`src/rtl/config_cursor_ctrl.sv`:
```
// config_cursor_ctrl
//   Edit-side controller for the clock/date/timer display. Debounced button pulses are
//   turned into config_mode, cursor_location and the parpadeo blink. A 6-digit BCD edit
//   buffer is loaded from the live source when an edit mode is entered. It is committed
//   with a one-cycle wr_en strobe when that mode is left through btn_mode.
//
//   Optional feature: define CFG_AUTO_EXIT_EN to cancel an edit after TIMEOUT_CYCLES idle
//   cycles. The block then returns to NORMAL with no commit.
//
// Parameters
//   BLINK_HALF      clk cycles per parpadeo half-period
//   TIMEOUT_CYCLES  idle cycles before auto-exit (CFG_AUTO_EXIT_EN only)
//
// Ports
//   clk, reset                      single clock, synchronous active-high reset
//   btn_mode/left/right/up/down     1-cycle button pulses
//   live_time, live_date, live_timer  24-bit BCD live values, packed {F2, F1, F0}
//   config_mode                     0 normal, 1 hora, 2 fecha, 3 timer
//   cursor_location                 2 left field, 1 middle, 0 right
//   parpadeo                        cursor blink
//   edit_bcd                        edit buffer, same packing as live_*
//   wr_en, wr_target                1-cycle commit strobe and its destination (1..3)
//
// Mode-to-mode hand-over (1->2, 2->3)
//   In the commit cycle, edit_bcd must still show the committed value. The live value
//   sampled on the btn_mode edge is therefore parked in pend_q. It appears on edit_bcd one
//   cycle later. During that parked cycle, all edits and commits act on pend_q.
module config_cursor_ctrl #(
    parameter int unsigned BLINK_HALF     = 25_000_000,
    parameter int unsigned TIMEOUT_CYCLES = 500_000_000
) (
    input  logic        clk,
    input  logic        reset,
    input  logic        btn_mode,
    input  logic        btn_left,
    input  logic        btn_right,
    input  logic        btn_up,
    input  logic        btn_down,
    input  logic [23:0] live_time,
    input  logic [23:0] live_date,
    input  logic [23:0] live_timer,
    output logic [1:0]  config_mode,
    output logic [1:0]  cursor_location,
    output logic        parpadeo,
    output logic [23:0] edit_bcd,
    output logic        wr_en,
    output logic [1:0]  wr_target
);

    typedef enum logic [1:0] {
        StNormal = 2'd0,
        StHora   = 2'd1,
        StFecha  = 2'd2,
        StTimer  = 2'd3
    } mode_e;

    localparam int unsigned BlinkW = (BLINK_HALF > 1) ? $clog2(BLINK_HALF) : 1;

    if (BLINK_HALF < 1 || TIMEOUT_CYCLES < 1) begin : g_param_check
        $error("BLINK_HALF and TIMEOUT_CYCLES must both be at least 1");
    end

    mode_e              mode_q;
    logic [1:0]         cursor_q;
    logic               parp_q;
    logic [23:0]        edit_q;
    logic [23:0]        pend_q;
    logic               load_pend_q;
    logic               wr_en_q;
    logic [1:0]         wr_target_q;
    logic [BlinkW-1:0]  blink_q;

`ifdef CFG_AUTO_EXIT_EN
    localparam int unsigned IdleW = (TIMEOUT_CYCLES > 1) ? $clog2(TIMEOUT_CYCLES) : 1;
    logic [IdleW-1:0]   idle_q;
    logic               timeout;
`endif

    // Combinational helpers
    mode_e       next_mode;
    logic [23:0] live_next;
    logic [23:0] cur_buf;
    logic [7:0]  field;
    logic [7:0]  fval;
    logic [7:0]  fmin;
    logic [7:0]  fmax;
    logic        fvalid;
    logic [7:0]  up_bin;
    logic [7:0]  dn_bin;
    logic [7:0]  new_field;
    logic [23:0] edited;
    logic        any_btn;
    logic        move_cursor;
    logic        edit_field;

    function automatic logic [7:0] to_bcd(input logic [7:0] v);
        logic [7:0] t;
        logic [7:0] o;
        t = v / 8'd10;
        o = v - t * 8'd10;
        return {t[3:0], o[3:0]};
    endfunction

    always_comb begin
        next_mode = mode_e'(mode_q + 2'd1);
        case (next_mode)
            StHora:  live_next = live_time;
            StFecha: live_next = live_date;
            StTimer: live_next = live_timer;
            default: live_next = 24'h0;
        endcase
    end

    assign cur_buf = load_pend_q ? pend_q : edit_q;

    always_comb begin
        case (cursor_q)
            2'd2:    field = cur_buf[23:16];
            2'd1:    field = cur_buf[15:8];
            default: field = cur_buf[7:0];
        endcase
    end

    // Field limits: hour 0-23 and min/sec 0-59 in time modes; day/month/year in date mode.
    always_comb begin
        fmin = 8'd0;
        fmax = 8'd59;
        if (mode_q == StFecha) begin
            case (cursor_q)
                2'd2: begin
                    fmin = 8'd1;
                    fmax = 8'd31;
                end
                2'd1: begin
                    fmin = 8'd1;
                    fmax = 8'd12;
                end
                default: begin
                    fmin = 8'd0;
                    fmax = 8'd99;
                end
            endcase
        end else if (cursor_q == 2'd2) begin
            fmax = 8'd23;
        end
    end

    always_comb begin
        fval   = {4'd0, field[7:4]} * 8'd10 + {4'd0, field[3:0]};
        fvalid = (field[7:4] <= 4'd9) && (field[3:0] <= 4'd9) && (fval >= fmin) &&
                 (fval <= fmax);
        // Out-of-range values snap to the wrap target of the pressed direction.
        up_bin    = (!fvalid || fval == fmax) ? fmin : fval + 8'd1;
        dn_bin    = (!fvalid || fval == fmin) ? fmax : fval - 8'd1;
        new_field = to_bcd(btn_up ? up_bin : dn_bin);
        edited    = cur_buf;
        case (cursor_q)
            2'd2:    edited[23:16] = new_field;
            2'd1:    edited[15:8]  = new_field;
            default: edited[7:0]   = new_field;
        endcase
    end

    assign any_btn     = btn_mode | btn_left | btn_right | btn_up | btn_down;
    assign move_cursor = btn_left ^ btn_right;
    assign edit_field  = !btn_left && !btn_right && (btn_up ^ btn_down);

`ifdef CFG_AUTO_EXIT_EN
    assign timeout = !any_btn && (idle_q == IdleW'(TIMEOUT_CYCLES - 1));
`endif

    always_ff @(posedge clk) begin
        if (reset) begin
            mode_q      <= StNormal;
            cursor_q    <= 2'd2;
            parp_q      <= 1'b0;
            edit_q      <= 24'h0;
            pend_q      <= 24'h0;
            load_pend_q <= 1'b0;
            wr_en_q     <= 1'b0;
            wr_target_q <= 2'd0;
            blink_q     <= '0;
`ifdef CFG_AUTO_EXIT_EN
            idle_q      <= '0;
`endif
        end else begin
            wr_en_q <= 1'b0;
            if (btn_mode) begin
                if (mode_q != StNormal) begin
                    wr_en_q     <= 1'b1;
                    wr_target_q <= mode_q;
                    edit_q      <= cur_buf;
                    pend_q      <= live_next;
                    load_pend_q <= (next_mode != StNormal);
                end else begin
                    edit_q      <= live_next;
                    load_pend_q <= 1'b0;
                end
                mode_q   <= next_mode;
                cursor_q <= 2'd2;
                parp_q   <= (next_mode != StNormal);
                blink_q  <= '0;
`ifdef CFG_AUTO_EXIT_EN
                idle_q   <= '0;
`endif
            end else if (mode_q == StNormal) begin
                parp_q  <= 1'b0;
                blink_q <= '0;
`ifdef CFG_AUTO_EXIT_EN
                idle_q  <= '0;
            end else if (timeout) begin
                // Edit cancelled: buffer holds, nothing is written back.
                mode_q      <= StNormal;
                cursor_q    <= 2'd2;
                parp_q      <= 1'b0;
                blink_q     <= '0;
                idle_q      <= '0;
                edit_q      <= cur_buf;
                load_pend_q <= 1'b0;
`endif
            end else begin
                load_pend_q <= 1'b0;
                edit_q      <= edit_field ? edited : cur_buf;
                if (move_cursor) begin
                    if (btn_left && cursor_q != 2'd2) begin
                        cursor_q <= cursor_q + 2'd1;
                    end else if (btn_right && cursor_q != 2'd0) begin
                        cursor_q <= cursor_q - 2'd1;
                    end
                end
                if (any_btn) begin
                    parp_q  <= 1'b1;
                    blink_q <= '0;
                end else if (blink_q == BlinkW'(BLINK_HALF - 1)) begin
                    parp_q  <= ~parp_q;
                    blink_q <= '0;
                end else begin
                    blink_q <= blink_q + BlinkW'(1);
                end
`ifdef CFG_AUTO_EXIT_EN
                idle_q <= any_btn ? '0 : idle_q + IdleW'(1);
`endif
            end
        end
    end

    assign config_mode     = mode_q;
    assign cursor_location = cursor_q;
    assign parpadeo        = parp_q;
    assign edit_bcd        = edit_q;
    assign wr_en           = wr_en_q;
    assign wr_target       = wr_target_q;

endmodule

```
`config.mk`:
```
export PLATFORM = ihp-sg13g2
export DESIGN_NAME = config_cursor_ctrl
export DESIGN_NICKNAME = d
export VERILOG_FILES = /design/src/rtl/config_cursor_ctrl.sv
export SDC_FILE = /design/constraint.sdc
export NUM_CORES = 1
export LEC_CHECK = 0
export BUFFER_PORTS_ARGS = -buffer_cell sg13g2_buf_2
export CAP_MARGIN = 20
export CORE_UTILIZATION = 60
export CTS_CLUSTER_DIAMETER = 100
export CTS_CLUSTER_SIZE = 5
export DETAILED_ROUTE_END_ITERATION = 7
export GPL_TIMING_DRIVEN = 0
export HOLD_SLACK_MARGIN = 0.1
export PLACE_DENSITY_LB_ADDON = 0.05
export SETUP_SLACK_MARGIN = 0.5
export SYNTH_ARGS = -nofsm -noshare
export SYNTH_HDL_FRONTEND = slang
export SYNTH_SLANG_ARGS = --single-unit
```
`constraint.sdc`:
```
create_clock -name clk -period 4 [get_ports clk]
set_clock_uncertainty 0.1 [all_clocks]
set_input_delay 0.4 -clock clk [delete_from_list [all_inputs] [get_ports clk]]
set_output_delay 0.4 -clock clk [all_outputs]
set_load 0.01 [all_outputs]
```
==> results.py, run 1 <==
metrics = {
    "floorplan": {
        "tap_cells": 0,
        "die_width_um": 182,
        "core_region_area_um2": 21000,
        "die_area_um2": 33100,
        "placement_rows": 38,
        "dieHeight_um": 182,
        "num_io_pins": 111,
        "initial_core_util_pct": 61.7,
    },
    "min_path": {
        "hold_removal_path_class": "reg2reg",
    },
    "finish": {
        "diodes": 0,
        "areaGrowthSynthToFinish_pct": 33.4,
        "post_route_cells_drive_above_1_share_pct": 17.5,
        "stdcell_area_um2": 17300,
        "final_cell_mix": "sg13g2_buf_1 (176), sg13g2_buf_2 (133), sg13g2_nor2_1 (112), sg13g2_tiehi (82), sg13g2_dfrbpq_1 (81)",
        "num-nets-final": 1394,
        "mostFrequentLayoutCell": "sg13g2_buf_1",
    },
    "logic_synthesis": {
        "post_synth_xor_area_fraction_pct": 5.59,
        "synth.distinct_cells": 40,
        "synth_comb_area_leader": "simple AND/OR/NAND/NOR gates",
        "postSynthRegisterBits": 82,
        "synthSimpleGateAreaFrac_pct": 26.2,
        "area_share_of_the_largest_cell_type_after_synthesis_pct": 31.0,
        "synth_sequential_area_ratio_pct": 31.0,
        "ys_dominant_reg_cell": "sg13g2_dfrbpq_1",
        "ys_warn_count": 1,
        "synth_compound_area_share_pct": 18.7,
        "synth_instances": 955,
        "synth.largest_area_cell": "sg13g2_dfrbpq_1",
        "synth_mux_area_share_pct": 9.65,
        "syn-cell-area_um2": 13000,
        "syn_area_per_cell_um2": 13.6,
        "yosys-top-cells-area": "sg13g2_dfrbpq_1 (31%), sg13g2_nor2_1 (6.4%), sg13g2_a22oi_1 (5.5%)",
    },
    "detailed_routing": {
        "drc": 0,
        "drt.antenna.violating_nets": 0,
        "wire_per_inst_um": 28.7,
        "via_count": 8729,
        "drtPass1Iterations": 5,
        "sum_of_routed_wire_length_over_all_layers_um": 38000,
        "route.detailed.vias_per_inst": 6.58,
        "dr.first_iter.drc_count": 847,
    },
    "timing": {
        "hold_vio_cnt_final": 0,
        "finalWorstSetupSlack_ps": 161,
        "fin_worst_hold_slack_ps": 198,
        "grt_setup_unrepaired": "yes",
        "drv_fanout": 1,
        "max_slew.worst_pin.slew_ps": 430,
        "highest_clock_rate_mhz": 260,
        "slew-limit-headroom_pct": 82.8,
        "timing_max_transition_violations_final": 0,
        "timing.final.setup_violations": 0,
        "timing.setup.tns_ps": 0,
        "final_worst_path_period_share_pct": 96.0,
        "layout_min_cycle_time_ps": 3840,
    },
    "critical_path": {
        "path_class": "reg2reg",
        "setup.worst_path.start_class": "flip-flop",
        "endpoint_kind": "flip-flop",
        "critPathMaxStageDelay_ps": 240,
        "critPathMaxFanout": 8,
        "timing.critical_path.arrival_ps": 3880,
        "worst_path_required_ps": 4040,
        "slowest_stage": "sg13g2_mux4_1",
    },
    "outcome": {
        "failed_checks": "max-fanout violations",
        "run_status": "finished, violations left",
    },
    "clocking": {
        "cts_max_path_buffers": 2,
        "cts_htree_levels": 4,
        "ctsRootBufferMaster": "sg13g2_buf_8",
        "cts_tree": "built",
        "clk_pin_slew_worst_paths_ps": 30,
        "worst_skew_pair.late_latency_ps": 300,
        "holdBufCountCts": 0,
        "numCtsBuffers": 17,
        "tritoncts_num_sinks": 82,
    },
    "placed_design": {
        "gp_routability_congestion": 0.578,
        "half_perimeter_wire_length_of_the_detailed_placement_result_um": 28100,
        "dp_slack_ps": -822,
        "post_dp_cell_area_um2": 15000,
        "placement.io_buffers": 108,
    },
    "grt": {
        "antenna_violations_before_repair": 0,
        "grtUsageTotal_pct": 14.8,
        "grt_overflow_total": 0,
        "pin_count_of_the_biggest_net_entering_global_routing": 17,
        "global_route_wire_length_before_repair_um": 56100,
        "first_global_vias": 8131,
    },
    "pwr": {
        "max-vdd-ir-drop_v": 0.00619,
        "cellLeakagePower_nw": 362,
        "power.density_nw_per_um2": 230,
    },
    "flow_run": {
        "cap_violations": 0,
    },
}
## cell type report
class | count | area, µm²
Fill cell | 837 | 3710
Tie cell | 82 | 595
Buffer | 92 | 1020
Timing Repair Buffer | 260 | 2620
Inverter | 54 | 298
Multi-Input combinational cell | 726 | 7940
Sequential cell | 82 | 4020
Clock inverter | 14 | 76.2
Clock buffer | 17 | 749
## registers in the layout, summed over array words and instances (netlist names)
name	cells
config_mode	2
wr_en	1
blink_q	25
wr_target	2
pend_q	24
parpadeo	1
cursor_location	2
load_pend_q	1
edit_bcd	24
## cells in the mapped netlist, types with 10 or more instances
cell type,n
sg13g2_nor2b_1,17
sg13g2_nand2_1,64
sg13g2_inv_1,54
sg13g2_mux4_1,16
sg13g2_nand2b_1,35
sg13g2_a21o_1,10
sg13g2_buf_1,69
sg13g2_a221oi_1,23
sg13g2_a21oi_1,69
sg13g2_nor2_1,115
sg13g2_xor2_1,18
sg13g2_dfrbpq_1,82
sg13g2_mux2_1,31
sg13g2_nand3_1,37
sg13g2_nor4_1,15
sg13g2_or2_1,17
sg13g2_and2_1,24
sg13g2_o21ai_1,65
sg13g2_xnor2_1,32
sg13g2_a22oi_1,66
sg13g2_nand4_1,16
sg13g2_nor3_1,21
sg13g2_buf_2,11
## path summary, 6_finish.rpt
| path | start | endpoint | slack [ps] | depth (start not counted) |
|---|---|---|---|---|
| min reg2reg | blink_q[0]$_SDFF_PP0_ | blink_q[0]$_SDFF_PP0_ | 200 | 1 |
| max reg2reg | cursor_location[1]$_SDFFE_PP1P_ | edit_bcd[10]$_SDFFE_PP0P_ | 160 | 29 |
| min | blink_q[0]$_SDFF_PP0_ | blink_q[0]$_SDFF_PP0_ | 200 | 1 |
| max | cursor_location[1]$_SDFFE_PP1P_ | edit_bcd[10]$_SDFFE_PP0P_ | 160 | 29 |
## metrics by stage
stage / total power (W) / instances / util, %
floorplan: 0.00215 / 1036 / -
global placement: 0.00243 / 1144 / 69.2
detailed placement: 0.00251 / 1210 / 71.4
CTS: 0.00365 / 1298 / 79.3
global route: 0.00414 / 1327 / 82.3
finish: 0.00398 / 1327 / 82.3
## layer usage
layer	GRT usage, %	vias to the layer above	wire length [µm]
Metal1	-	4082	-
Metal2	36.9	3998	17500
Metal3	22.2	622	15800
Metal4	1.83	27	4550
Metal5	0	-	159
## kinds of logic after synthesis
family          Yosys count
compound gates          235
xor+xnor                 50
buf+inv                 146
flops                    82
mux                      51
other cells               1
simple gates            390
## where the power goes
| group | switching (W) | internal [W] | total, W |
|---|---|---|---|
| Combinational | 0.000916 | 0.000948 | 0.00186 |
| Clock | 0.000291 | 0.000609 | 0.000900 |
| Sequential | 0.0000404 | 0.00118 | 0.00122 |
## what timing repair did
action,in CTS,in global routing
gates resized for setup,69,42
pin swaps,29,45
endpoints found under the setup margin,21,20
setup buffers,57,29
## worst max-delay path: cells and delay by family (launching register included)
kind | cells | cell delay, ps
flip-flops | 1 | 210
multiplexers | 2 | 390
AND/OR/NAND/NOR | 6 | 650
AO/OA/AOI/OAI | 5 | 660
buffers and inverters | 14 | 1390
XOR/XNOR | 2 | 260
Power figures use the tool's default switching activity.
==> run 2, diff against run 1 <==
--- a/config.mk
+++ b/config.mk
@@ -5,9 +5,8 @@
 export SDC_FILE = /design/constraint.sdc
 export NUM_CORES = 1
 export LEC_CHECK = 0
-export BUFFER_PORTS_ARGS = -buffer_cell sg13g2_buf_2
-export CAP_MARGIN = 20
-export CORE_UTILIZATION = 60
+export BUFFER_PORTS_ARGS = -buffer_cell sg13g2_buf_1
+export CORE_UTILIZATION = 50
 export CTS_CLUSTER_DIAMETER = 100
 export CTS_CLUSTER_SIZE = 5
 export DETAILED_ROUTE_END_ITERATION = 7
==> run 2 against run 1 <==
Against the previous run: the run still ends with max-fanout violations unresolved; non-clock buffer count fell by 13; sequential share of layout area rose by 0.53 points; global-route usage decreased by 2.2 points; flip-flop and latch count is the same; hold slack better by 5.9 ps; sequential power hardly changed; maximum frequency increased by 1.8%; via count fell by 6.3%; final cell count fell by 0.98%; final area is 2.2% lower; critical path type unchanged; critical endpoint unchanged; largest cell class unchanged; highest routed layer unchanged.
==> results.py, run 2 (synthesis gave the netlist of run 1 again) <==
metrics = {
    "detailed_routing": {
        "via_count": 8181,
        "sum_of_routed_wire_length_over_all_layers_um": 36900,
        "route.metal3.wl_um": 16400,
        "wire_per_inst_um": 28.1,
        "route.detailed.vias_per_inst": 6.23,
        "metal2Wirelength_um": 17800,
        "dr.first_iter.drc_count": 509,
        "drt.antenna.violating_nets": 0,
        "drtPass1Iterations": 5,
        "metal4WireLength_um": 2610,
        "drc": 0,
    },
    "floorplan": {
        "placement_rows": 42,
        "tap_cells": 0,
        "num_io_pins": 111,
        "die_width_um": 196,
        "core_region_area_um2": 25500,
        "die_area_um2": 38500,
        "initial_core_util_pct": 50.8,
        "dieHeight_um": 196,
    },
    "finish": {
        "post_route_cells_drive_above_1_share_pct": 9.74,
        "num-nets-final": 1381,
        "final_cell_mix": "sg13g2_buf_1 (270), sg13g2_nor2_1 (113), sg13g2_tiehi (82), sg13g2_dfrbpq_1 (80), sg13g2_inv_1 (67)",
        "areaGrowthSynthToFinish_pct": 30.5,
        "diodes": 0,
        "utilization_pct": 66.4,
        "regMostFlops": "blink_q",
        "flip_flop_count_of_the_largest_register_after_layout": 25,
        "mostFrequentLayoutCell": "sg13g2_buf_1",
    },
    "min_path": {
        "end_point_of_the_worst_hold_path": "blink_q[0]$_SDFF_PP0_",
        "hold_removal_path_class": "reg2reg",
        "hold_path_depth": 1,
        "worst_hold_startpoint": "blink_q[0]$_SDFF_PP0_",
    },
    "critical_path": {
        "path_class": "reg2reg",
        "critPathMaxFanout": 8,
        "setup.worst_path.start_class": "flip-flop",
        "crit-reg2reg-capture": "edit_bcd[10]$_SDFFE_PP0P_",
        "timing.critical_path.arrival_ps": 3820,
        "r2r_slack_ps": 230,
        "worst_path_required_ps": 4050,
        "endpoint_kind": "flip-flop",
        "worst_reg2reg_path_startpoint": "cursor_location[1]$_SDFFE_PP1P_",
        "worst_r2r_path_depth": 26,
    },
    "timing": {
        "drv_fanout": 1,
        "grt_setup_unrepaired": "yes",
        "slew-limit-headroom_pct": 80.8,
        "hold_vio_cnt_final": 0,
        "timing_max_transition_violations_final": 0,
        "final_worst_path_period_share_pct": 94.2,
        "timing.final.setup_violations": 0,
        "layout_min_cycle_time_ps": 3770,
        "fin_worst_hold_slack_ps": 204,
        "highest_clock_rate_mhz": 265,
        "max_slew.worst_pin.slew_ps": 483,
    },
    "grt": {
        "grt_overflow_total": 0,
        "first_global_vias": 7917,
        "global_route_wire_length_before_repair_um": 54900,
        "pin_count_of_the_biggest_net_entering_global_routing": 17,
        "antenna_violations_before_repair": 0,
        "grtUsageTotal_pct": 12.6,
    },
    "outcome": {
        "failed_checks": "max-fanout violations",
        "run_status": "finished, violations left",
    },
    "flow_run": {
        "cap_violations": 0,
    },
    "pwr": {
        "cellLeakagePower_nw": 623,
        "power_w": 0.00387,
        "max-vdd-ir-drop_v": 0.00933,
        "power.density_nw_per_um2": 228,
    },
    "clocking": {
        "numCtsBuffers": 17,
        "worst_skew_pair.late_latency_ps": 300,
        "cts_htree_levels": 4,
        "tritoncts_num_sinks": 82,
        "cts_tree": "built",
        "ctsRootBufferMaster": "sg13g2_buf_8",
        "clk_pin_slew_worst_paths_ps": 30,
        "cts_max_path_buffers": 2,
    },
    "placed_design": {
        "placement.io_buffers": 108,
        "gp_routability_congestion": 0.580,
        "half_perimeter_wire_length_of_the_detailed_placement_result_um": 29000,
    },
}
==> run 2: repair_timing <==
action                     4_1_cts  5_1_grt
setup buffers                   56       17
setup endpoints to repair       21       21
hold buffers                     0        0
cloned                           0        0
hold endpoints to repair         0        0
resized for setup               83       33
pin swaps                       37       41
==> run 2: cell type report <==
class / count / area (µm²)
Clock buffer: 17 / 749
Inverter: 54 / 296
Fill cell: 1383 / 8590
Multi-Input combinational cell: 726 / 7970
Buffer: 92 / 982
Tie cell: 82 / 595
Timing Repair Buffer: 247 / 2260
Clock inverter: 14 / 76.2
Sequential cell: 82 / 4020
==> run 2: stage by stage <==
step	area, µm²	cells	TNS [ps]	setup WS [ps]
after floorplan	13600	1036	0	798
after global placement	14300	1144	0	154
after detailed placement	14800	1210	-11360	-819
after CTS	16600	1297	0	378
after global routing	16900	1314	0	14.7
final	16900	1314	0	230
==> run 2: routing by layer <==
layer | up-vias | global-route usage (%) | part of all wire, %
Metal4 | 14 | 0.772 | 7.1
Metal1 | 4055 | - | -
Metal5 | - | 0 | 0.34
Metal3 | 387 | 20.1 | 44
Metal2 | 3725 | 30.6 | 48
==> run 2: critical path: stages, from the launching register on <==
cell	delay, ps
sg13g2_dfrbpq_2	200
sg13g2_buf_16	90
sg13g2_buf_16	80
sg13g2_buf_16	70
sg13g2_buf_1	90
sg13g2_mux4_1	240
sg13g2_o21ai_1	290
sg13g2_a21oi_1	160
sg13g2_o21ai_1	110
sg13g2_buf_2	160
sg13g2_nand3b_1	100
sg13g2_nand3_1	110
sg13g2_nor2_1	80
sg13g2_o21ai_1	70
sg13g2_a221oi_1	250
sg13g2_buf_4	170
sg13g2_buf_8	70
sg13g2_a221oi_1	70
sg13g2_buf_2	120
sg13g2_buf_8	80
sg13g2_buf_16	70
sg13g2_nor4_2	150
sg13g2_a22oi_1	120
sg13g2_nand4_1	60
sg13g2_buf_2	90
sg13g2_nand4_1	190
sg13g2_a221oi_1	190
==> run 2: report_power, final <==
| part | switching (W) | internal (W) | total (W) |
|---|---|---|---|
| sequential | 0.0000405 | 0.00118 | 0.00122 |
| clock | 0.000283 | 0.000609 | 0.000893 |
| combinational | 0.000878 | 0.000878 | 0.00176 |
| total | 0.00120 | 0.00267 | 0.00387 |
==> run 2: how the worst max path moves through the flow <==
stage,end,cells after the start,from,slack [ps]
floorplan,edit_bcd[3]$_SDFFE_PP0P_,21,cursor_location[1]$_SDFFE_PP1P_,800
global placement,edit_bcd[10]$_SDFFE_PP0P_,20,cursor_location[1]$_SDFFE_PP1P_,150
detailed placement,edit_bcd[10]$_SDFFE_PP0P_,24,cursor_location[1]$_SDFFE_PP1P_,-820
CTS,edit_bcd[10]$_SDFFE_PP0P_,27,cursor_location[1]$_SDFFE_PP1P_,380
global route,edit_bcd[18]$_SDFFE_PP0P_,29,cursor_location[1]$_SDFFE_PP1P_,10
finish,edit_bcd[10]$_SDFFE_PP0P_,26,cursor_location[1]$_SDFFE_PP1P_,230
